**src/rtl/tdpram_rd_pkg.sv**
```systemverilog
// Shared types for the port-B stream reader: FSM state encoding and skid buffer geometry.
package tdpram_rd_pkg;

  typedef enum logic [1:0] {
    IDLE  = 2'd0,
    READ  = 2'd1,
    DRAIN = 2'd2
  } rd_state_e;

  // Two entries cover the single cycle of RAM read latency at full rate.
  localparam int unsigned BUF_DEPTH = 2;

  localparam int unsigned RD_DATA_W = 32;

  // Buffer entry layout at the default word width.
  typedef struct packed {
    logic                 last;
    logic [RD_DATA_W-1:0] data;
  } rd_entry_t;

endpackage

```
**src/rtl/tdpram_rd_skid_buf.sv**
```systemverilog
// Two-entry FIFO that catches RAM read data one cycle after the address was issued.
module tdpram_rd_skid_buf
  import tdpram_rd_pkg::*;
#(
  parameter int DATA_WIDTH = 32
) (
  input  logic                  clock,
  input  logic                  reset_n,
  input  logic                  push_i,
  input  logic [DATA_WIDTH-1:0] push_data_i,
  input  logic                  push_last_i,
  input  logic                  pop_i,
  output logic [1:0]            occ_o,
  output logic [DATA_WIDTH-1:0] head_data_o,
  output logic                  head_last_o
);

  logic                  wr_ptr_q, wr_ptr_d;
  logic                  rd_ptr_q, rd_ptr_d;
  logic [1:0]            occ_q, occ_d;
  logic [DATA_WIDTH-1:0] data_a [BUF_DEPTH];
  logic                  last_a [BUF_DEPTH];

  always_comb begin
    wr_ptr_d = wr_ptr_q ^ push_i;
    rd_ptr_d = rd_ptr_q ^ pop_i;
    occ_d    = occ_q + 2'(push_i) - 2'(pop_i);
  end

  always_ff @(posedge clock or negedge reset_n) begin
    if (!reset_n) begin
      wr_ptr_q <= 1'b0;
      rd_ptr_q <= 1'b0;
      occ_q    <= 2'd0;
    end else begin
      wr_ptr_q <= wr_ptr_d;
      rd_ptr_q <= rd_ptr_d;
      occ_q    <= occ_d;
    end
  end

  for (genvar gi = 0; gi < BUF_DEPTH; gi++) begin : g_entry
    logic [DATA_WIDTH-1:0] data_q;
    logic                  last_q;

    always_ff @(posedge clock or negedge reset_n) begin
      if (!reset_n) begin
        data_q <= '0;
        last_q <= 1'b0;
      end else if (push_i && (wr_ptr_q == 1'(gi))) begin
        data_q <= push_data_i;
        last_q <= push_last_i;
      end
    end

    assign data_a[gi] = data_q;
    assign last_a[gi] = last_q;
  end

  assign occ_o       = occ_q;
  assign head_data_o = data_a[rd_ptr_q];
  assign head_last_o = last_a[rd_ptr_q];

endmodule

```
**src/rtl/tdpram_stream_reader.sv**
```systemverilog
// Turns (address, length) descriptors into RAM port-B reads and a valid/ready word stream.
// Optional saturating perf counters are built when TDPRAM_RD_PERF_CNT_EN is defined.
module tdpram_stream_reader
  import tdpram_rd_pkg::*;
#(
  parameter int DATA_WIDTH  = 32,
  parameter int NUM_ENTRIES = 2048,
  parameter int ADDR_WIDTH  = $clog2(NUM_ENTRIES),
  parameter int LEN_WIDTH   = ADDR_WIDTH + 1
) (
  input  logic                  clock,
  input  logic                  reset_n,
  input  logic                  req_valid,
  output logic                  req_ready,
  input  logic [ADDR_WIDTH-1:0] req_addr,
  input  logic [LEN_WIDTH-1:0]  req_len,
  output logic [ADDR_WIDTH-1:0] ram_addr,
  output logic                  ram_we,
  output logic [DATA_WIDTH-1:0] ram_din,
  input  logic [DATA_WIDTH-1:0] ram_dout,
  output logic                  out_valid,
  input  logic                  out_ready,
  output logic [DATA_WIDTH-1:0] out_data,
  output logic                  out_last,
  output logic                  done,
`ifdef TDPRAM_RD_PERF_CNT_EN
  output logic [31:0]           perf_words,
  output logic [31:0]           perf_stalls,
`endif
  output logic                  busy
);

  rd_state_e             state_q, state_d;
  logic [ADDR_WIDTH-1:0] rd_ptr_q, rd_ptr_d;
  logic [ADDR_WIDTH-1:0] last_addr_q, last_addr_d;
  logic [LEN_WIDTH-1:0]  remaining_q, remaining_d;
  logic                  pending_q, pending_d;
  logic                  pending_last_q, pending_last_d;
  logic                  done_q, done_d;

  logic [1:0]            occ;
  logic [DATA_WIDTH-1:0] head_data;
  logic                  head_last;
  logic                  accept, pop, issue;
  logic [2:0]            fill;

  assign accept = req_valid && req_ready;
  assign pop    = out_valid && out_ready;
  assign fill   = {1'b0, occ} + {2'b0, pending_q};
  // A slot freed by this cycle's pop may be reused, hence the out_ready -> ram_addr path.
  assign issue  = (state_q == READ) && (fill < (3'd2 + {2'b0, pop}));

  always_comb begin
    state_d        = state_q;
    rd_ptr_d       = rd_ptr_q;
    last_addr_d    = last_addr_q;
    remaining_d    = remaining_q;
    pending_d      = issue;
    pending_last_d = issue && (remaining_q == LEN_WIDTH'(1));
    done_d         = 1'b0;
    case (state_q)
      IDLE: begin
        if (accept) begin
          if (req_len == '0) begin
            done_d = 1'b1;
          end else begin
            state_d     = READ;
            rd_ptr_d    = req_addr;
            remaining_d = req_len;
          end
        end
      end
      READ: begin
        if (issue) begin
          last_addr_d = rd_ptr_q;
          rd_ptr_d    = (rd_ptr_q == ADDR_WIDTH'(NUM_ENTRIES - 1)) ? '0
                                                                  : rd_ptr_q + ADDR_WIDTH'(1);
          remaining_d = remaining_q - LEN_WIDTH'(1);
          if (remaining_q == LEN_WIDTH'(1)) state_d = DRAIN;
        end
      end
      DRAIN: begin
        if (pop && head_last) begin
          state_d = IDLE;
          done_d  = 1'b1;
        end
      end
      default: state_d = IDLE;
    endcase
  end

  always_ff @(posedge clock or negedge reset_n) begin
    if (!reset_n) begin
      state_q        <= IDLE;
      rd_ptr_q       <= '0;
      last_addr_q    <= '0;
      remaining_q    <= '0;
      pending_q      <= 1'b0;
      pending_last_q <= 1'b0;
      done_q         <= 1'b0;
    end else begin
      state_q        <= state_d;
      rd_ptr_q       <= rd_ptr_d;
      last_addr_q    <= last_addr_d;
      remaining_q    <= remaining_d;
      pending_q      <= pending_d;
      pending_last_q <= pending_last_d;
      done_q         <= done_d;
    end
  end

  tdpram_rd_skid_buf #(
    .DATA_WIDTH (DATA_WIDTH)
  ) u_skid (
    .clock       (clock),
    .reset_n     (reset_n),
    .push_i      (pending_q),
    .push_data_i (ram_dout),
    .push_last_i (pending_last_q),
    .pop_i       (pop),
    .occ_o       (occ),
    .head_data_o (head_data),
    .head_last_o (head_last)
  );

  assign req_ready = reset_n && (state_q == IDLE);
  assign ram_addr  = issue ? rd_ptr_q : last_addr_q;
  assign ram_we    = 1'b0;
  assign ram_din   = '0;
  assign out_valid = (occ != 2'd0);
  assign out_data  = head_data;
  assign out_last  = out_valid && head_last;
  assign done      = done_q;
  assign busy      = (state_q != IDLE);

`ifdef TDPRAM_RD_PERF_CNT_EN
  logic [31:0] perf_words_q, perf_words_d;
  logic [31:0] perf_stalls_q, perf_stalls_d;

  always_comb begin
    perf_words_d  = perf_words_q;
    perf_stalls_d = perf_stalls_q;
    if (pop && (perf_words_q != '1)) perf_words_d = perf_words_q + 32'd1;
    if (out_valid && !out_ready && (perf_stalls_q != '1)) perf_stalls_d = perf_stalls_q + 32'd1;
  end

  always_ff @(posedge clock or negedge reset_n) begin
    if (!reset_n) begin
      perf_words_q  <= '0;
      perf_stalls_q <= '0;
    end else begin
      perf_words_q  <= perf_words_d;
      perf_stalls_q <= perf_stalls_d;
    end
  end

  assign perf_words  = perf_words_q;
  assign perf_stalls = perf_stalls_q;
`endif

endmodule

```
**config.mk**
```make
export PLATFORM = ihp-sg13g2
export DESIGN_NAME = tdpram_stream_reader
export DESIGN_NICKNAME = d
export VERILOG_FILES = /design/src/rtl/tdpram_rd_pkg.sv /design/src/rtl/tdpram_rd_skid_buf.sv /design/src/rtl/tdpram_stream_reader.sv
export SDC_FILE = /design/constraint.sdc
export NUM_CORES = 1
export LEC_CHECK = 0
export BUFFER_PORTS_ARGS = -buffer_cell sg13g2_buf_2
export CAP_MARGIN = 10
export CORE_MARGIN = 20
export CORE_UTILIZATION = 55
export CTS_CLUSTER_SIZE = 6
export DETAILED_ROUTE_END_ITERATION = 6
export PLACE_DENSITY = 0.83
export SYNTH_ARGS = -nofsm -noshare
export SYNTH_HDL_FRONTEND = slang
export SYNTH_HIERARCHICAL = 1
export SYNTH_SLANG_ARGS = --single-unit
```
**constraint.sdc**
```tcl
create_clock -name clock -period 1.25 [get_ports clock]
set_input_delay 0 -clock clock [delete_from_list [all_inputs] [get_ports clock]]
set_output_delay 0 -clock clock [all_outputs]
set_load 0.01 [all_outputs]
```
**ihp-sg13g2_excerpts/config.mk**
```make
# From ihp-sg13g2/config.mk (excerpt)
# A value set with ?= is a default, which the design's own settings replace.
export DONT_USE_CELLS += \
sg13g2_lgcp_1 \
sg13g2_sighold \
sg13g2_slgcp_1 \
sg13g2_dfrbp_2
export MIN_ROUTING_LAYER    ?= Metal2
export MAX_ROUTING_LAYER    ?= Metal5
```
**ihp-sg13g2_excerpts/tech.lef**
```lef
# From ihp-sg13g2/lef/sg13g2_tech.lef (excerpt)
LAYER Metal2
  TYPE ROUTING ;
  DIRECTION VERTICAL ;
  PITCH 0.48 ;
  WIDTH 0.20 ;
END Metal2
LAYER Metal3
  TYPE ROUTING ;
  DIRECTION HORIZONTAL ;
  PITCH 0.42 ;
  WIDTH 0.20 ;
END Metal3
LAYER Metal4
  TYPE ROUTING ;
  DIRECTION VERTICAL ;
  PITCH 0.48 ;
  WIDTH 0.20 ;
END Metal4
LAYER Metal5
  TYPE ROUTING ;
  DIRECTION HORIZONTAL ;
  PITCH 0.42 ;
  WIDTH 0.20 ;
END Metal5
# From ihp-sg13g2/lef/sg13g2_stdcell.lef (excerpt)
SITE CoreSite
  CLASS CORE ;
  SIZE 0.48 BY 3.78 ;
END CoreSite
```
**ihp-sg13g2_excerpts/setRC.tcl**
```tcl
# From ihp-sg13g2/setRC.tcl (excerpt)
# kohm/um and pF/um, for estimates until the routed wires are extracted.
set_layer_rc -layer Metal2 -resistance 2.53519E-03 -capacitance 1.69121E-04
set_layer_rc -layer Metal3 -resistance 1.54329E-03 -capacitance 1.82832E-04
set_layer_rc -layer Metal4 -resistance 6.31424E-04 -capacitance 1.66454E-04
set_layer_rc -layer Metal5 -resistance 6.84051E-04 -capacitance 8.57431E-05
set_wire_rc -signal -resistance 2.07259E-03 -capacitance 1.73072E-04
set_wire_rc -clock -resistance 2.48603E-03 -capacitance 1.44812E-04
```
**ihp-sg13g2_excerpts/cells.lib**
```liberty
/* Excerpt of the cell library that the flow read, with its values unchanged. Cells: for some kinds
   of gate, the type with the most total area after synthesis (run 1). Some cells of the worst setup
   path after layout (run 1) are included. Some of that path's arcs have their delay table, with
   only the index points near the path's slews and loads. Of an arc's conditions, only those that
   set its delay on the path are kept. Other cells, attributes and tables are omitted. */
/* ihp-sg13g2/lib/sg13g2_stdcell_typ_1p20V_25C.lib */
library (sg13g2_stdcell_typ_1p20V_25C) {
  delay_model : table_lookup;
  capacitive_load_unit (1,pf);
  leakage_power_unit : "1pW";
  time_unit : "1ns";
  voltage_unit : "1V";
  input_threshold_pct_fall : 50;
  input_threshold_pct_rise : 50;
  nom_temperature : 25;
  nom_voltage : 1.2;
  output_threshold_pct_fall : 50;
  output_threshold_pct_rise : 50;
  slew_lower_threshold_pct_fall : 20;
  slew_lower_threshold_pct_rise : 20;
  slew_upper_threshold_pct_fall : 80;
  slew_upper_threshold_pct_rise : 80;
  operating_conditions (sg13g2_stdcell_typ_1p20V_25C) {
    process : 1;
    temperature : 25;
    voltage : 1.2;
  }
  lu_table_template (TIMING_DELAY_7x7ds1) {
    variable_1 : input_net_transition;
    variable_2 : total_output_net_capacitance;
  }
  cell (sg13g2_a21o_1) {
    area : 12.7008;
    pin (X) {
      direction : "output";
      function : "((A1*A2)+B1)";
      max_capacitance : 0.3;
      timing () {
        related_pin : "A2";
        timing_sense : positive_unate;
        timing_type : combinational;
        when : "!B1";
        cell_rise (TIMING_DELAY_7x7ds1) {
          index_1 ("0.0186, 0.0966");
          index_2 ("0.001, 0.0234");
          values ( \
            "0.0846909, 0.155278", \
            "0.117911, 0.188922" \
          );
        }
      }
    }
    pin (A1) {
      direction : "input";
      capacitance : 0.00271758;
      rise_capacitance : 0.00270998;
      fall_capacitance : 0.00272519;
    }
    pin (A2) {
      direction : "input";
      capacitance : 0.00280734;
      rise_capacitance : 0.00285139;
      fall_capacitance : 0.00276328;
    }
    pin (B1) {
      direction : "input";
      capacitance : 0.00263163;
      rise_capacitance : 0.00269596;
      fall_capacitance : 0.00256731;
    }
  }
  cell (sg13g2_a22oi_1) {
    area : 10.8486;
    cell_leakage_power : 138.865;
    pin (Y) {
      direction : "output";
      function : "!((A1*A2)+(B1*B2))";
      max_capacitance : 0.3;
    }
    pin (A1) {
      direction : "input";
      capacitance : 0.00310361;
      rise_capacitance : 0.00308057;
      fall_capacitance : 0.00312665;
    }
    pin (A2) {
      direction : "input";
      capacitance : 0.00309569;
      rise_capacitance : 0.00314706;
      fall_capacitance : 0.00304433;
    }
    pin (B1) {
      direction : "input";
      capacitance : 0.00303787;
      rise_capacitance : 0.00317505;
      fall_capacitance : 0.0029007;
    }
    pin (B2) {
      direction : "input";
      capacitance : 0.00301539;
      rise_capacitance : 0.00307879;
      fall_capacitance : 0.002952;
    }
  }
  cell (sg13g2_buf_1) {
    area : 7.2576;
    cell_leakage_power : 110.317;
    pin (X) {
      direction : "output";
      function : "A";
      max_capacitance : 0.3;
    }
    pin (A) {
      direction : "input";
      capacitance : 0.00226339;
      rise_capacitance : 0.00229273;
      fall_capacitance : 0.00223405;
    }
  }
  cell (sg13g2_buf_2) {
    area : 9.072;
    pin (X) {
      direction : "output";
      function : "A";
      max_capacitance : 0.6;
      timing () {
        related_pin : "A";
        timing_sense : positive_unate;
        timing_type : combinational;
        cell_rise (TIMING_DELAY_7x7ds1) {
          index_1 ("0.0186, 0.0966");
          index_2 ("0.001, 0.0468");
          values ( \
            "0.0560683, 0.126202", \
            "0.0935084, 0.164723" \
          );
        }
      }
    }
    pin (A) {
      direction : "input";
      capacitance : 0.00261926;
      rise_capacitance : 0.002663;
      fall_capacitance : 0.00257552;
    }
  }
  cell (sg13g2_dfrbpq_1) {
    area : 48.9888;
    cell_leakage_power : 510.516;
    pin (Q) {
      direction : "output";
      function : "IQ";
      max_capacitance : 0.3;
    }
    pin (CLK) {
      direction : "input";
      capacitance : 0.00276968;
      rise_capacitance : 0.00296935;
      fall_capacitance : 0.00253673;
    }
    pin (D) {
      direction : "input";
      capacitance : 0.00141962;
      rise_capacitance : 0.00140953;
      fall_capacitance : 0.00142972;
    }
    pin (RESET_B) {
      direction : "input";
      capacitance : 0.00508666;
      rise_capacitance : 0.00509659;
      fall_capacitance : 0.00507838;
    }
    ff (IQ,IQN) {
      clear : "RESET_B'";
      clocked_on : "CLK";
      next_state : "D";
    }
  }
  cell (sg13g2_dfrbpq_2) {
    area : 50.8032;
    pin (Q) {
      direction : "output";
      function : "IQ";
      max_capacitance : 0.6;
      timing () {
        related_pin : "CLK";
        timing_sense : non_unate;
        timing_type : rising_edge;
        cell_fall (TIMING_DELAY_7x7ds1) {
          index_1 ("0.0186, 0.0966");
          index_2 ("0.001, 0.0468");
          values ( \
            "0.166796, 0.229169", \
            "0.204373, 0.266674" \
          );
        }
      }
    }
    pin (CLK) {
      direction : "input";
      capacitance : 0.00277906;
      rise_capacitance : 0.00297907;
      fall_capacitance : 0.00254571;
    }
    pin (D) {
      direction : "input";
      capacitance : 0.00142328;
      rise_capacitance : 0.00141333;
      fall_capacitance : 0.00143324;
    }
    pin (RESET_B) {
      direction : "input";
      capacitance : 0.00513072;
      rise_capacitance : 0.00514108;
      fall_capacitance : 0.00512209;
    }
    ff (IQ,IQN) {
      clear : "RESET_B'";
      clocked_on : "CLK";
      next_state : "D";
    }
  }
  cell (sg13g2_mux2_1) {
    area : 18.144;
    cell_leakage_power : 246.339;
    pin (X) {
      direction : "output";
      function : "(!S*A0)+(S*A1)";
      max_capacitance : 0.3;
    }
    pin (A0) {
      direction : "input";
      capacitance : 0.00278055;
      rise_capacitance : 0.00282301;
      fall_capacitance : 0.00273808;
    }
    pin (A1) {
      direction : "input";
      capacitance : 0.00288461;
      rise_capacitance : 0.0029269;
      fall_capacitance : 0.00284232;
    }
    pin (S) {
      direction : "input";
      capacitance : 0.00505031;
      rise_capacitance : 0.00509659;
      fall_capacitance : 0.00500403;
    }
  }
  cell (sg13g2_nand2_2) {
    area : 10.8864;
    pin (Y) {
      direction : "output";
      function : "!(A*B)";
      max_capacitance : 0.6;
      timing () {
        related_pin : "B";
        timing_sense : negative_unate;
        timing_type : combinational;
        cell_fall (TIMING_DELAY_7x7ds1) {
          index_1 ("0.0186, 0.0966, 0.174");
          index_2 ("0.001, 0.0468, 0.078");
          values ( \
            "0.0335398, 0.133185, 0.199677", \
            "0.0573555, 0.170153, 0.237361", \
            "0.0707263, 0.201703, 0.271956" \
          );
        }
      }
    }
    pin (A) {
      direction : "input";
      capacitance : 0.00559162;
      rise_capacitance : 0.00568422;
      fall_capacitance : 0.00549903;
    }
    pin (B) {
      direction : "input";
      capacitance : 0.00571313;
      rise_capacitance : 0.00595231;
      fall_capacitance : 0.00547395;
    }
  }
  cell (sg13g2_o21ai_1) {
    area : 9.072;
    cell_leakage_power : 126.64;
    pin (Y) {
      direction : "output";
      function : "!((A1+A2)*B1)";
      max_capacitance : 0.3;
      timing () {
        related_pin : "A1";
        timing_sense : negative_unate;
        timing_type : combinational;
        cell_rise (TIMING_DELAY_7x7ds1) {
          index_1 ("0.0186, 0.0966");
          index_2 ("0.001, 0.0234, 0.039");
          values ( \
            "0.0668415, 0.223627, 0.330984", \
            "0.0953483, 0.256032, 0.363672" \
          );
        }
      }
    }
    pin (A1) {
      direction : "input";
      capacitance : 0.00337155;
      rise_capacitance : 0.00346418;
      fall_capacitance : 0.00327892;
    }
    pin (A2) {
      direction : "input";
      capacitance : 0.0033406;
      rise_capacitance : 0.00352754;
      fall_capacitance : 0.00315366;
    }
    pin (B1) {
      direction : "input";
      capacitance : 0.00320963;
      rise_capacitance : 0.00329962;
      fall_capacitance : 0.00311964;
    }
  }
}
```
== Yosys cells after proc, flatten, opt, wreduce, memory -nomap -nowiden ==
Cells that the tools add are included.
W data, S select, Z words.

* Reductions and logical operators: 16
* Divide/modulo/power cells: 0
* Shifts and indexed selects: 0
* $mul: 0
* Magnitude comparators: 2
* Eq/ne operators: 9
* Multiplexer cells: 26
* Bitwise logic cells: 4
* $add $sub $neg: 6

{| class="wikitable"
|+ Operator list
! cell !! number
|-
| $mux W32 || 3
|-
| $mux W11 || 5
|-
| $mux W12 || 3
|-
| $pmux W12 S2 || 1
|-
| $pmux W11 S2 || 1
|-
| $eq A12 B1 Y1 const B || 1
|-
| $logic_not A12 Y1 || 1
|-
| $sub A12 B1 Y12 const B || 1
|-
| $add A11 B1 Y11 const B || 1
|-
| $eq A11 B11 Y1 const B || 1
|-
| $mux W2 || 5
|-
| $logic_and A1 B1 Y1 || 9
|-
| $ne A2 B2 Y1 const B || 4
|-
| $mux W1 || 6
|-
| $pmux W2 S3 || 1
|-
| $reduce_bool A2 Y1 || 3
|-
| $reduce_and A5 Y1 || 1
|-
| $reduce_and A4 Y1 || 1
|-
| $add A2 B1 Y3 || 1
|-
| $add A2 B1 Y3 const A || 1
|-
| $lt A3 B3 Y1 || 1
|-
| $add A2 B1 Y2 || 1
|-
| $eq A2 B1 Y1 const B || 1
|-
| $eq A2 B2 Y1 const B || 1
|-
| other kinds (8) || 9
|}

* Word-level logic and storage cells: 77
* Bits in writable memories: 0
* Bits of input ports: 59
* Memory bits (read-only): 0
* Memories kept: 0
* Bits in latches: 0
* Flip-flop bits (word level): 109
* Output and inout port bits: 81

== Depth between registers and ports, before layout ==
Gate-level depths: netlist (run 1).

* Depth after elaboration: 7
* Gate-level depth with buffers: 7
* Mapped depth without buffers: 5

== Modules after synthesis ==
The synthesis (run 1) kept the hierarchy.

{| class="wikitable"
|+ By module, submodules not included
! module !! seq. area each (um^2) !! cells each !! area an instance (um^2) !! instances
|-
| tdpram_rd_skid_buf || 3429.2 || 190 || 5641.0 || 1
|-
| tdpram_stream_reader || 1910.6 || 286 || 4404.6 || 1
|}

== Worst setup path after synthesis (run 1) ==
Ideal clock, no wire load.

* Path kind: register -> register
* Start point: register remaining_q[0]
* End point: register remaining_q[10]
* Path slack: 0.214 ns
* Arrival time: 0.911 ns
* Data required time: 1.125 ns
* Library setup time: 0.125 ns
* Clock period less this slack: 1.036 ns
* Cell stages (with the launch flop): 7
* Buffers on the path: 1
* Cell sequence: dfrbpq_1 > nor4_2 > and3_1 > buf_2 > nand4_1 > o21ai_1 > a22oi_1

* Word-level cells in the longest chain between the ends: 3

{| class="wikitable"
|+ RTL lines
! item !! line !! source
|-
| from (decl) || tdpram_stream_reader.sv:36 || <nowiki>logic [LEN_WIDTH-1:0] remaining_q, remaining_d;</nowiki>
|-
| from (signal assigned) || tdpram_stream_reader.sv:105 || <nowiki>remaining_q <= remaining_d;</nowiki>
|-
| $sub A12 B1 Y12 || tdpram_stream_reader.sv:78 || <nowiki>remaining_d = remaining_q - LEN_WIDTH'(1);</nowiki>
|-
| $mux W12 || tdpram_stream_reader.sv:74 || <nowiki>if (issue) begin</nowiki>
|-
| $pmux W12 S2 || tdpram_stream_reader.sv:61 || <nowiki>case (state_q)</nowiki>
|}

No other way between the ends. The select of a mux whose other input is x is not followed.
A chain may end at the register's enable or synchronous reset.

== Worst setup path after layout (run 1) ==
* Start point: register pending_q
* End point: output port ram_addr[5]

* Word-level cells in the longest chain between the ends: 4

{| class="wikitable"
|+ RTL lines
! item !! line !! source
|-
| from (decl) || tdpram_stream_reader.sv:37 || <nowiki>logic pending_q, pending_d;</nowiki>
|-
| from (signal assigned) || tdpram_stream_reader.sv:106 || <nowiki>pending_q <= pending_d;</nowiki>
|-
| $add A2 B1 Y3 || tdpram_stream_reader.sv:49 || <nowiki>assign fill = {1'b0, occ} + {2'b0, pending_q};</nowiki>
|-
| $lt A3 B3 Y1 || tdpram_stream_reader.sv:51 || <nowiki>assign issue = (state_q == READ) && (fill < (3'd2 + {2'b0, pop}));</nowiki>
|-
| $logic_and A1 B1 Y1 || tdpram_stream_reader.sv:51 ||
|-
| $mux W11 || -- ||
|-
| to (decl) || tdpram_stream_reader.sv:17 || <nowiki>output logic [ADDR_WIDTH-1:0] ram_addr,</nowiki>
|}

No other way between the ends.

== Cells and area after synthesis (run 1), for the excerpt's cell types ==
{| class="wikitable"
|+ Instances and area
! cell type !! number !! area (um^2)
|-
| dfrbpq_1 || 109 || 5339.8
|-
| mux2_1 || 117 || 2122.8
|-
| o21ai_1 || 31 || 281.2
|-
| buf_1 || 37 || 268.5
|-
| a22oi_1 || 21 || 227.8
|-
| a21o_1 || 7 || 88.9
|-
| buf_2 || 6 || 54.4
|-
| nand2_2 || 3 || 32.7
|-
| other types (23) || 145 || 1629.3
|-
| all cells || 476 || 10045.5
|}

== Slew, load and delay along the final worst setup path (run 1) ==
With extracted wires. A load is pins plus wire; the timer also models wire resistance, so a delay can differ from the table's value at that load.

* Path kind: register -> output
* Clock arrival at the launching flip-flop: 0.3310 ns

{| class="wikitable"
|+ Arc by arc
! cell type !! arc !! edge in and out !! wire delay to the input (ns) !! slew at the input (ns) !! output load (pF) !! cell delay (ns)
|-
| dfrbpq_2 || CLK to Q || rise to fall || 0.0000 || 0.0353 || 0.0177 || 0.1974
|-
| o21ai_1 || A1 to Y || fall to rise || 0.0001 || 0.0398 || 0.0042 || 0.0973
|-
| a21o_1 || A2 to X || rise to rise || 0.0000 || 0.0793 || 0.0110 || 0.1422
|-
| nand2_2 || B to Y || rise to fall || 0.0002 || 0.0579 || 0.0133 || 0.0740
|-
| buf_8 || A to X || fall to fall || 0.0001 || 0.0626 || 0.0508 || 0.1012
|-
| buf_8 || A to X || fall to fall || 0.0011 || 0.0346 || 0.0236 || 0.0786
|-
| mux2_1 || S to X || fall to rise || 0.0001 || 0.0245 || 0.0111 || 0.1493
|-
| buf_2 || A to X || rise to rise || 0.0002 || 0.0608 || 0.0125 || 0.0940
|}

* Arrival time: 1.2671 ns
* Data required time: 1.2500 ns
* Path slack: -0.0171 ns

==> results of run 1 <==
cell families (layout without fill, tap and decap cells):
| kind of cell | count (synthesis) | after routing |
|---|---|---|
| DFF | 109 | 109 |
| xor gates and xnor gates | 5 | 5 |
| buffers and inverters | 81 | 290 |
| AOI/OAI and AO/OA | 67 | 67 |
| other | 1 | 33 |
| and+or+nand+nor | 91 | 91 |
| muxes | 122 | 122 |
registers in the layout, summed over array words and instances (netlist names):
| name | flops |
|---|---|
| pending_last_q | 1 |
| u_skid/rd_ptr_q | 1 |
| state_q | 2 |
| remaining_q | 12 |
| u_skid/g_entry.last_q | 2 |
| done | 1 |
| pending_q | 1 |
| u_skid/g_entry.data_q | 64 |
| last_addr_q | 11 |
| u_skid/wr_ptr_q | 1 |
| rd_ptr_q | 11 |
| u_skid/occ_o | 2 |
power groups by stage:
| stage | sequential (µW) | combinational, µW | clock, µW |
|---|---|---|---|
| after floorplan | 7160 | 3900 | 0 |
| after global placement | 7280 | 4820 | 0 |
| after CTS | 7290 | 5320 | 1830 |
| after detailed placement | 7350 | 4930 | 0 |
| final | 7320 | 5590 | 1790 |
| after global routing | 7430 | 6010 | 1940 |
timing repair:
item	CTS	global route
setup buffers	11	10
pin swaps	2	4
resized for setup	10	15
setup endpoints to repair	19	54
hold endpoints to repair	91	0
hold buffers	58	0
metal layers:
layer	global-route usage	wire (µm)
Metal3	0.130	8410
Metal4	0.00325	813
Metal5	0	11
Metal2	0.244	11600
worst min-delay path, delay by kind of cell:
kind / cells / cell delay, ps
and+or+nand+nor: 2 / 180
buffers and inverters: 1 / 100
AOI/OAI and AO/OA: 1 / 50
cell usage in the layout, fill, tap and decap left out, types with 12 or more instances in the layout:
cell type / netlist / layout
sg13g2_a22oi_1: 21 / 21
sg13g2_buf_1: 37 / 64
sg13g2_buf_2: 6 / 114
sg13g2_buf_8: 6 / 21
sg13g2_dfrbpq_1: 109 / 105
sg13g2_dlygate4sd3_1: 0 / 58
sg13g2_inv_1: 22 / 25
sg13g2_mux2_1: 117 / 117
sg13g2_nand3_1: 21 / 21
sg13g2_o21ai_1: 31 / 31
sg13g2_or2_1: 12 / 12
sg13g2_tielo: 1 / 33
final cells by class:
cell class	count	share of cell area
tie	33	0.0189
inverter	22	0.00945
timing repair buffer	248	0.213
clock inverter	3	0.00129
sequential	109	0.422
clock buffer	17	0.0309
multi-input combinational	285	0.305
stage by stage:
| step | utilization | area, µm² | std cells |
|---|---|---|---|
| after global routing | 0.710 | 12700 | 717 |
| after CTS | 0.702 | 12500 | 708 |
| final | 0.710 | 12700 | 717 |
| after detailed placement | 0.618 | 11000 | 619 |
| after floorplan | - | 10300 | 508 |
| after global placement | 0.618 | 11000 | 619 |
final timing paths:
kind / slack (ps) / start / to
setup / recovery: -20 / pending_q / ram_addr[5]
hold / removal: 20 / reset_n / state_q[0]
setup reg to reg: 60 / pending_q / remaining_q[4]
hold reg to reg: 300 / u_skid/wr_ptr_q / u_skid/wr_ptr_q
max in group asynchronous: 580 / reset_n / u_skid/g_entry[0].data_q[25]
min in group asynchronous: 40 / reset_n / last_addr_q[7]
==> load_flow_metrics.sql, run 1 <==
INSERT INTO impl_metrics (metric_group, metric, value, unit) VALUES
('setup_path', 'timing.critical_path.max_delay_family', 'buffers and inverters', ''),
('logic_synthesis', 'synth_top_cell_by_area', 'sg13g2_dfrbpq_1', ''),
('outcome', 'violated_checks', 'fanout limit, setup timing', ''),
('logic_synthesis', 'synth_comb_area_leader', 'multiplexers', ''),
('clocking', 'clock_latency', '340', 'ps'),
('logic_synthesis', 'synth.area.mux_share', '0.221', ''),
('place', 'place.port_buffers', '106', ''),
('setup_path', 'r2r_cells', '9', ''),
('flow_run', 'max_cap_viol_count', '0', ''),
('setup_path', 'worst_path_max_delay_cell', 'sg13g2_dfrbpq_2', ''),
('clocking', 'clock_sinks', '109', ''),
('grt', 'grt_pass1_wl', '31.9', 'mm'),
('die', 'row_count', '35', ''),
('detailed_routing', 'drt.antenna.violating_nets', '0', ''),
('setup_path', 'cp_max_fo', '5', ''),
('grt', 'antenna_violations_before_repair', '0', ''),
('power_and_ir_drop', 'worst_ir_drop_vdd', '7.62', 'mV'),
('logic_synthesis', 'synth-seq-cells', '109', ''),
('logic_synthesis', 'yosysUniqueCellTypes', '31', ''),
('timing', 'fin_ws', '-17.1', 'ps'),
('die', 'core_region_area', '17800', 'µm²'),
('setup_path', 'critical_path_required', '1250', 'ps'),
('outcome', 'status', 'finished with violations', ''),
('logic_synthesis', 'yosysTopAreaCellShare', '0.532', ''),
('logic_synthesis', 'synth.most_common_cell', 'sg13g2_mux2_1', ''),
('power_and_ir_drop', 'power_density', '1160', 'nW/µm²'),
('timing', 'period_needed', '1270', 'ps'),
('logic_synthesis', 'post_synthesis_simple_gate_area_fraction', '0.0876', ''),
('clocking', 'h-tree-depth', '4', ''),
('finish', 'area_of_all_sequential_standard_cells', '5350', 'µm²'),
('power_and_ir_drop', 'power_leakage', '0.437', 'µW'),
('power_and_ir_drop', 'power_frac_clock', '0.122', ''),
('grt', 'track_usage', '0.0908', ''),
('finish', 'area_of_combinational_cells_with_multiple_inputs', '3860', 'µm²'),
('place', 'hpwlAfterDp', '14.7', 'mm'),
('logic_synthesis', 'postSynthCellCount', '476', ''),
('timing', 'tns', '-60.6', 'ps'),
('logic_synthesis', 'ys_top_cells_by_area', 'sg13g2_dfrbpq_1 (53%), sg13g2_mux2_1 (21%), sg13g2_o21ai_1 (2.8%), sg13g2_buf_1 (2.7%), sg13g2_a22oi_1 (2.3%)', ''),
('worst_hold_path', 'hold_path.class', 'in2reg', ''),
('timing', 'skew', '5.86', 'ps'),
('die', 'chipWidth', '175', 'µm'),
('logic_synthesis', 'seq_area_frac_synth', '0.532', ''),
('detailed_routing', 'route.detailed.vias_per_inst', '6.05', ''),
('finish', 'antenna-diode-count', '0', ''),
('detailed_routing', 'post_detailed_route_drc_marker_count', '0', ''),
('detailed_routing', 'wl_per_cell', '29.1', 'µm'),
('clocking', 'clock_path_buffers', '2', ''),
('worst_hold_path', 'worstHoldPathCells', '4', ''),
('timing', 'rsz0062_at_grt', 'yes', ''),
('grt', 'grt_start_max_net_pins', '17', ''),
('die', 'io-pin-count', '140', ''),
('timing', 'timing.hold.ws', '22.0', 'ps'),
('power_and_ir_drop', 'netSwitchingFraction', '0.252', ''),
('setup_path', 'startpoint_to_endpoint_class_of_the_critical_path', 'reg2out', ''),
('die', 'die-height', '175', 'µm'),
('power_and_ir_drop', 'p_comb_frac', '0.380', ''),
('clocking', 'clock_root_buffer', 'sg13g2_buf_4', ''),
('finish', 'design.final.nets', '775', ''),
('timing', 'number_of_max_fanout_violations_in_the_final_report', '1', ''),
('die', 'die_area', '30700', 'µm²'),
('power_and_ir_drop', 'fin_total_pwr', '14700', 'µW'),
('timing', 'setup_viol', '6', ''),
('place', 'dp_worst_setup_slack', '59.1', 'ps'),
('clocking', 'numCtsBuffers', '17', ''),
('detailed_routing', 'drt-total-wl', '20.9', 'mm'),
('power_and_ir_drop', 'seq_power_share', '0.498', ''),
('setup_path', 'start_kind', 'register', ''),
('finish', 'syn2layout_area_growth', '26.2', '%'),
('timing', 'slew_limit_fails', '0', ''),
('logic_synthesis', 'syn-cell-area', '10000', 'µm²'),
('timing', 'slew-limit-headroom', '0.882', '');
Note: power is estimated with default switching activity, not from simulation.
==> inputs of run 2 (changes only) <==
CTS_BUF_LIST = sg13g2_buf_16   (was not set)
==> load_flow_metrics.sql, run 2 (synthesis gave the netlist of run 1 again) <==
INSERT INTO impl_metrics (metric_group, metric, value, unit) VALUES
('die', 'initial_core_util', '0.563', ''),
('finish', 'finalInstanceArea', '12400', 'µm²'),
('detailed_routing', 'wl_per_cell', '29.5', 'µm'),
('detailed_routing', 'drt-total-wl', '20.0', 'mm'),
('timing', 'slew-limit-headroom', '0.888', ''),
('detailed_routing', 'route.detailed.vias_per_inst', '6.15', ''),
('die', 'die_area', '30700', 'µm²'),
('power_and_ir_drop', 'power_density', '1240', 'nW/µm²'),
('place', 'globalplace.congestion', '0.553', ''),
('clocking', 'clock_tree_from_tritoncts', 'built', ''),
('die', 'tapCellCount', '0', ''),
('setup_path', 'startpoint_to_endpoint_class_of_the_critical_path', 'reg2out', ''),
('clocking', 'clock_sinks', '109', ''),
('die', 'core_region_area', '17800', 'µm²'),
('detailed_routing', 'drt-pass1-iter-count', '4', ''),
('clocking', 'clock_latency', '220', 'ps'),
('grt', 'track_usage', '0.0874', ''),
('finish', 'number_of_flip_flops_in_the_largest_register', '64', ''),
('timing', 'finalHoldViolCount', '0', ''),
('finish', 'antenna-diode-count', '0', ''),
('place', 'post_dp_cell_area', '11000', 'µm²'),
('timing', 'number_of_max_fanout_violations_in_the_final_report', '1', ''),
('timing', 'setup_viol', '0', ''),
('timing', 'skew', '14.8', 'ps'),
('grt', 'grt_pass1_wl', '30.8', 'mm'),
('setup_path', 'crit_path_end_kind', 'output pin', ''),
('detailed_routing', 'post_detailed_route_drc_marker_count', '0', ''),
('clocking', 'numCtsBuffers', '17', ''),
('timing', 'fin_ws', '83.9', 'ps'),
('finish', 'design.final.nets', '736', ''),
('worst_hold_path', 'worstHoldPathCells', '3', ''),
('outcome', 'status', 'finished with violations', ''),
('flow_run', 'max_cap_viol_count', '0', ''),
('die', 'die-height', '175', 'µm'),
('setup_path', 'start_kind', 'register', ''),
('place', 'hpwlAfterDp', '14.7', 'mm'),
('grt', 'first_global_vias', '4397', ''),
('detailed_routing', 'num_vias', '4169', ''),
('timing', 'rsz0062_at_grt', 'yes', ''),
('timing', 'clock.fmax', '858', 'MHz'),
('grt', 'grt_overflow_total', '0', ''),
('setup_path', 'regToRegSetupSlack', '110', 'ps'),
('timing', 'tightest_slew', '280', 'ps'),
('timing', 'final.period_utilization', '0.933', ''),
('finish', 'largest-register', 'u_skid/g_entry.data_q', ''),
('finish', 'fillerInstances', '736', ''),
('clocking', 'clock_root_buffer', 'sg13g2_buf_16', ''),
('finish', 'mostFrequentLayoutCells', 'sg13g2_mux2_1 (117), sg13g2_buf_2 (117), sg13g2_dfrbpq_1 (107), sg13g2_buf_1 (51), sg13g2_dlygate4sd3_1 (34)', ''),
('grt', 'grt_start_max_net_pins', '17', ''),
('finish', 'syn2layout_area_growth', '23.9', '%'),
('die', 'io-pin-count', '140', ''),
('place', 'dp_cells', '619', ''),
('setup_path', 'critical_path_required', '1250', 'ps'),
('finish', 'final_layout_size_suffix_gt1_frac', '0.239', ''),
('finish', 'layout_top_registers', 'u_skid/g_entry.data_q: 64 flops, remaining_q: 12 flops', ''),
('timing', 'slew_limit_fails', '0', ''),
('clocking', 'clock_path_buffers', '2', ''),
('place', 'place.port_buffers', '106', ''),
('die', 'chipWidth', '175', 'µm'),
('place', 'dp_worst_setup_slack', '59.1', 'ps'),
('outcome', 'violated_checks', 'fanout limit', ''),
('setup_path', 'cp_data_arrival_time', '1170', 'ps'),
('timing', 'period_needed', '1170', 'ps'),
('die', 'row_count', '35', ''),
('worst_hold_path', 'hold_path.class', 'in2reg', ''),
('detailed_routing', 'drt.antenna.violating_nets', '0', ''),
('grt', 'antenna_violations_before_repair', '0', ''),
('setup_path', 'cp_max_fo', '7', ''),
('clocking', 'h-tree-depth', '4', ''),
('clocking', 'worst_setup_hold_path_clk_slew', '30', 'ps'),
('finish', 'layoutNonFillerInstCount', '678', ''),
('power_and_ir_drop', 'power_leakage', '0.452', 'µW'),
('setup_path', 'r2r_cells', '7', ''),
('power_and_ir_drop', 'worst_ir_drop_vdd', '9.56', 'mV'),
('detailed_routing', 'detailedRoute.firstIterationViolations', '219', '');
[run 2: cell count changes in the layout (fill, tap and decap cells not counted), sizes merged]
cell / before / now
dlygate4sd3: 58 / 34
buf: 207 / 192
[run 2: worst paths after layout]
| path | to | startpoint |
|---|---|---|
| hold / removal | rd_ptr_q[10] | req_addr[10] |
| setup reg to reg | rd_ptr_q[5] | u_skid/occ_o[0] |
| max in group asynchronous | u_skid/g_entry[0].data_q[26] | reset_n |
| min in group asynchronous | last_addr_q[7] | reset_n |
| hold reg to reg | u_skid/wr_ptr_q | u_skid/wr_ptr_q |
| setup / recovery | ram_addr[0] | u_skid/occ_o[0] |
[run 2: metrics by stage]
step	hold WS, ps	util	TNS, ps	total power, µW
after detailed placement	200	0.618	0	12300
final	36.1	0.697	0	15400
after global routing	33.7	0.697	-1.36	16100
after global placement	185	0.618	0	12100
after CTS	11.9	0.694	0	15400
after floorplan	77.8	-	0	11100
[run 2: routing by layer]
metal	wire length (µm)	GRT usage	up-vias	part of all wire
Metal5	0	0	-	0
Metal4	459	0.00133	0	0.023
Metal3	8320	0.128	102	0.42
Metal2	11200	0.233	1957	0.56
Metal1	-	-	2110	-
[run 2: report_power, final]
group	total [µW]	switching [µW]	internal, µW
clock	2960	990	1970
combinational	5130	2140	2990
sequential	7340	618	6720
total	15400	3750	11700
[run 2: cell type report]
| type | instances | area [µm²] | share of cell area |
|---|---|---|---|
| clock inverter | 3 | 16.3 | 0.00131 |
| multi-input combinational | 285 | 3860 | 0.310 |
| timing repair buffer | 209 | 2100 | 0.169 |
| sequential | 109 | 5340 | 0.429 |
| clock buffer | 17 | 771 | 0.0620 |
| inverter | 22 | 120 | 0.00962 |
| tie | 33 | 240 | 0.0192 |
[run 2: timing repair]
item                                   in CTS  in global routing
pin swaps                                   0                  2
setup endpoints to repair                  10                 26
hold buffers                               34                  0
setup buffers                               2                  3
endpoints found under the hold margin      66                  0
resized for setup                           1                 13
[run 2: worst max-delay path: stages (launching register included)]
cell             delay [ps]
sg13g2_dfrbpq_2         200
sg13g2_o21ai_1          110
sg13g2_a21o_1           150
sg13g2_nand2_2           80
sg13g2_buf_8            100
sg13g2_buf_1             90
sg13g2_mux2_2           150
sg13g2_buf_2             90
==> inputs of run 3 (changes only) <==
--- a/config.mk
+++ b/config.mk
@@ -14,4 +14,6 @@
 export DETAILED_ROUTE_END_ITERATION = 6
 export PLACE_DENSITY = 0.83
+export RECOVER_POWER = 50
+export SKIP_LAST_GASP = 1
 export SYNTH_ARGS = -nofsm -noshare
 export SYNTH_HDL_FRONTEND = slang
==> constraint.sdc (replaced) <==
create_clock -name clock -period 1.25 [get_ports clock]
set_input_delay 0.0625 -clock clock [delete_from_list [all_inputs] [get_ports clock]]
set_output_delay 0.0625 -clock clock [all_outputs]
set_load 0.01 [all_outputs]
==> load_flow_metrics.sql, run 3 (synthesis gave the netlist of run 1 again) <==
INSERT INTO impl_metrics (metric_group, metric, value, unit) VALUES
('timing', 'setup_viol', '0', ''),
('finish', 'syn2layout_area_growth', '19.7', '%'),
('setup_path', 'worst_path_max_delay_cell', 'sg13g2_dfrbpq_1', ''),
('power_and_ir_drop', 'fin_total_pwr', '15500', 'µW'),
('detailed_routing', 'num_vias', '4013', ''),
('power_and_ir_drop', 'worst_ir_drop_vdd', '18.2', 'mV'),
('detailed_routing', 'drt-pass1-iter-count', '4', ''),
('setup_path', 'critical_path_required', '1320', 'ps'),
('clocking', 'h-tree-depth', '4', ''),
('setup_path', 'start_kind', 'register', ''),
('timing', 'slew_limit_fails', '0', ''),
('setup_path', 'cp_cell_sequence', 'o21ai_1 > a21o_1 > nand2_2 > buf_4 > buf_8 > buf_1 > nand2_2 > buf_2 > a22oi_1', ''),
('flow_run', 'max_cap_viol_count', '0', ''),
('detailed_routing', 'wl_metal2', '10.5', 'mm'),
('setup_path', 'worstReg2RegEnd', 'remaining_q[3]', ''),
('finish', 'largest-register', 'u_skid/g_entry.data_q', ''),
('grt', 'track_usage', '0.0844', ''),
('clocking', 'clock_root_buffer', 'sg13g2_buf_16', ''),
('clocking', 'clock_path_buffers', '2', ''),
('detailed_routing', 'route.detailed.vias_per_inst', '6.13', ''),
('timing', 'finalHoldViolCount', '0', ''),
('clocking', 'clock_latency', '210', 'ps'),
('place', 'dp_worst_setup_slack', '61.8', 'ps'),
('timing', 'skew', '6.75', 'ps'),
('detailed_routing', 'drt.antenna.violating_nets', '0', ''),
('timing', 'period_needed', '1200', 'ps'),
('detailed_routing', 'wl_metal3', '8.28', 'mm'),
('finish', 'design.final.nets', '713', ''),
('grt', 'grt_pass1_wl', '29.5', 'mm'),
('finish', 'mostFrequentLayoutCells', 'sg13g2_mux2_1 (117), sg13g2_buf_2 (110), sg13g2_dfrbpq_1 (108), sg13g2_buf_1 (68), sg13g2_tielo (33)', ''),
('die', 'tapCellCount', '0', ''),
('grt', 'grt_overflow_total', '0', ''),
('finish', 'antenna-diode-count', '0', ''),
('finish', 'final_common_cell', 'sg13g2_mux2_1', ''),
('timing', 'fin_ws', '54.5', 'ps'),
('clocking', 'holdBufCountCts', '0', ''),
('setup_path', 'regToRegSetupSlack', '50', 'ps'),
('place', 'place.port_buffers', '106', ''),
('die', 'io-pin-count', '140', ''),
('timing', 'tightest_slew', '358', 'ps'),
('timing', 'rsz0062_at_grt', 'yes', ''),
('timing', 'slew-limit-headroom', '0.857', ''),
('timing', 'final.period_utilization', '0.956', ''),
('clocking', 'worst_setup_hold_path_clk_slew', '30', 'ps'),
('grt', 'grt_start_max_net_pins', '17', ''),
('finish', 'final_layout_size_suffix_gt1_frac', '0.229', ''),
('setup_path', 'cp_data_arrival_time', '1270', 'ps'),
('setup_path', 'crit_path_end_kind', 'register', ''),
('clocking', 'clock_sinks', '109', ''),
('die', 'chipWidth', '175', 'µm'),
('worst_hold_path', 'hold_path.class', 'in2reg', ''),
('setup_path', 'r2r_cells', '9', ''),
('detailed_routing', 'route.metal4.wl', '269', 'µm'),
('power_and_ir_drop', 'power_leakage', '0.461', 'µW'),
('finish', 'layout_top_registers', 'u_skid/g_entry.data_q: 64 flops, remaining_q: 12 flops', ''),
('outcome', 'violated_checks', 'fanout limit', ''),
('die', 'core_region_area', '17800', 'µm²'),
('die', 'initial_core_util', '0.563', ''),
('place', 'hpwlAfterDp', '15.0', 'mm'),
('detailed_routing', 'post_detailed_route_drc_marker_count', '0', ''),
('grt', 'first_global_vias', '4306', ''),
('clocking', 'numCtsBuffers', '17', ''),
('worst_hold_path', 'hold_path_startpoint', 'ram_dout[27]', ''),
('setup_path', 'highest_cell_delay_on_the_worst_timing_path', '210', 'ps'),
('detailed_routing', 'detailedRoute.firstIterationViolations', '219', ''),
('timing', 'clock.fmax', '836', 'MHz'),
('detailed_routing', 'drt-total-wl', '19.1', 'mm'),
('power_and_ir_drop', 'power_density', '1290', 'nW/µm²'),
('setup_path', 'crit-reg2reg-launch', 'u_skid/occ_o[1]', ''),
('detailed_routing', 'wl_per_cell', '29.2', 'µm'),
('place', 'globalplace.congestion', '0.555', ''),
('grt', 'antenna_violations_before_repair', '0', ''),
('worst_hold_path', 'worstHoldPathCells', '2', ''),
('clocking', 'clock_tree_from_tritoncts', 'built', ''),
('setup_path', 'startpoint_to_endpoint_class_of_the_critical_path', 'reg2reg', ''),
('setup_path', 'cp_max_fo', '8', ''),
('die', 'die-height', '175', 'µm'),
('die', 'row_count', '35', ''),
('finish', 'number_of_flip_flops_in_the_largest_register', '64', ''),
('timing', 'number_of_max_fanout_violations_in_the_final_report', '1', ''),
('setup_path', 'timing.critical_path.mode_cell', 'sg13g2_nand2_2', ''),
('outcome', 'status', 'finished with violations', ''),
('die', 'die_area', '30700', 'µm²'),
('worst_hold_path', 'worstHoldEndpoint', 'u_skid/g_entry[0].data_q[27]', '');
run 3: per-layer routing:
metal   up-vias  part of all wire  global-route usage
Metal5        -            0.0017                   0
Metal4        6             0.014                   0
Metal3       83              0.43               0.129
Metal2     1873              0.55               0.219
Metal1     2051                 -                   -
run 3: cell type report:
class	count	area [µm²]
fillers	802	5820
flip-flops and latches	109	5340
multi-input cells	285	3850
repair buffers	186	1690
clock buffers	17	771
tie cells	33	240
inverters	22	120
clock inverters	3	16.3
run 3: power by group:
part | internal (µW) | total, µW | switching, µW
Sequential | 6720 | 7320 | 597
Combinational | 3110 | 5250 | 2150
Clock | 1970 | 2950 | 977
Total | 11800 | 15500 | 3720
run 3: timing repair:
item / CTS / global route
pin swaps: 0 / 4
setup buffers: 0 / 12
resized for setup: 9 / 6
setup endpoints to repair: 7 / 14
run 3: worst max-delay path by stage:
stage                                   endpoint  slack (ps)  depth (start not counted)             from
floorplan                        remaining_q[10]         210                          6   remaining_q[0]
global placement    u_skid/g_entry[0].data_q[16]         130                          4        pending_q
detailed placement                  rd_ptr_q[10]          60                          5      rd_ptr_q[0]
CTS                                  ram_addr[9]         -10                          7  u_skid/occ_o[0]
global route                         ram_addr[3]         -20                          7  u_skid/occ_o[0]
finish                            remaining_q[3]          50                          9  u_skid/occ_o[1]
run 3: metrics by stage:
| step | util | hold slack, ps | cells | setup TNS [ps] | cell area (µm²) |
|---|---|---|---|---|---|
| 2_1_floorplan | - | 160 | 508 | 0 | 10300 |
| 4_1_cts | 0.667 | 21.8 | 644 | -19.5 | 11900 |
| 3_3_place_gp | 0.620 | 257 | 624 | 0 | 11100 |
| 3_5_place_dp | 0.620 | 260 | 624 | 0 | 11100 |
| 6_report | 0.674 | 45.9 | 655 | 0 | 12000 |
| 5_1_grt | 0.674 | 27.9 | 655 | -161 | 12000 |
run 3: critical path: cells and delay by family, from the launching register on:
family | cells | cell delay, ps
AOI/OAI and AO/OA | 3 | 280
buffers and inverters | 4 | 400
DFF | 1 | 210
and+or+nand+nor | 2 | 150
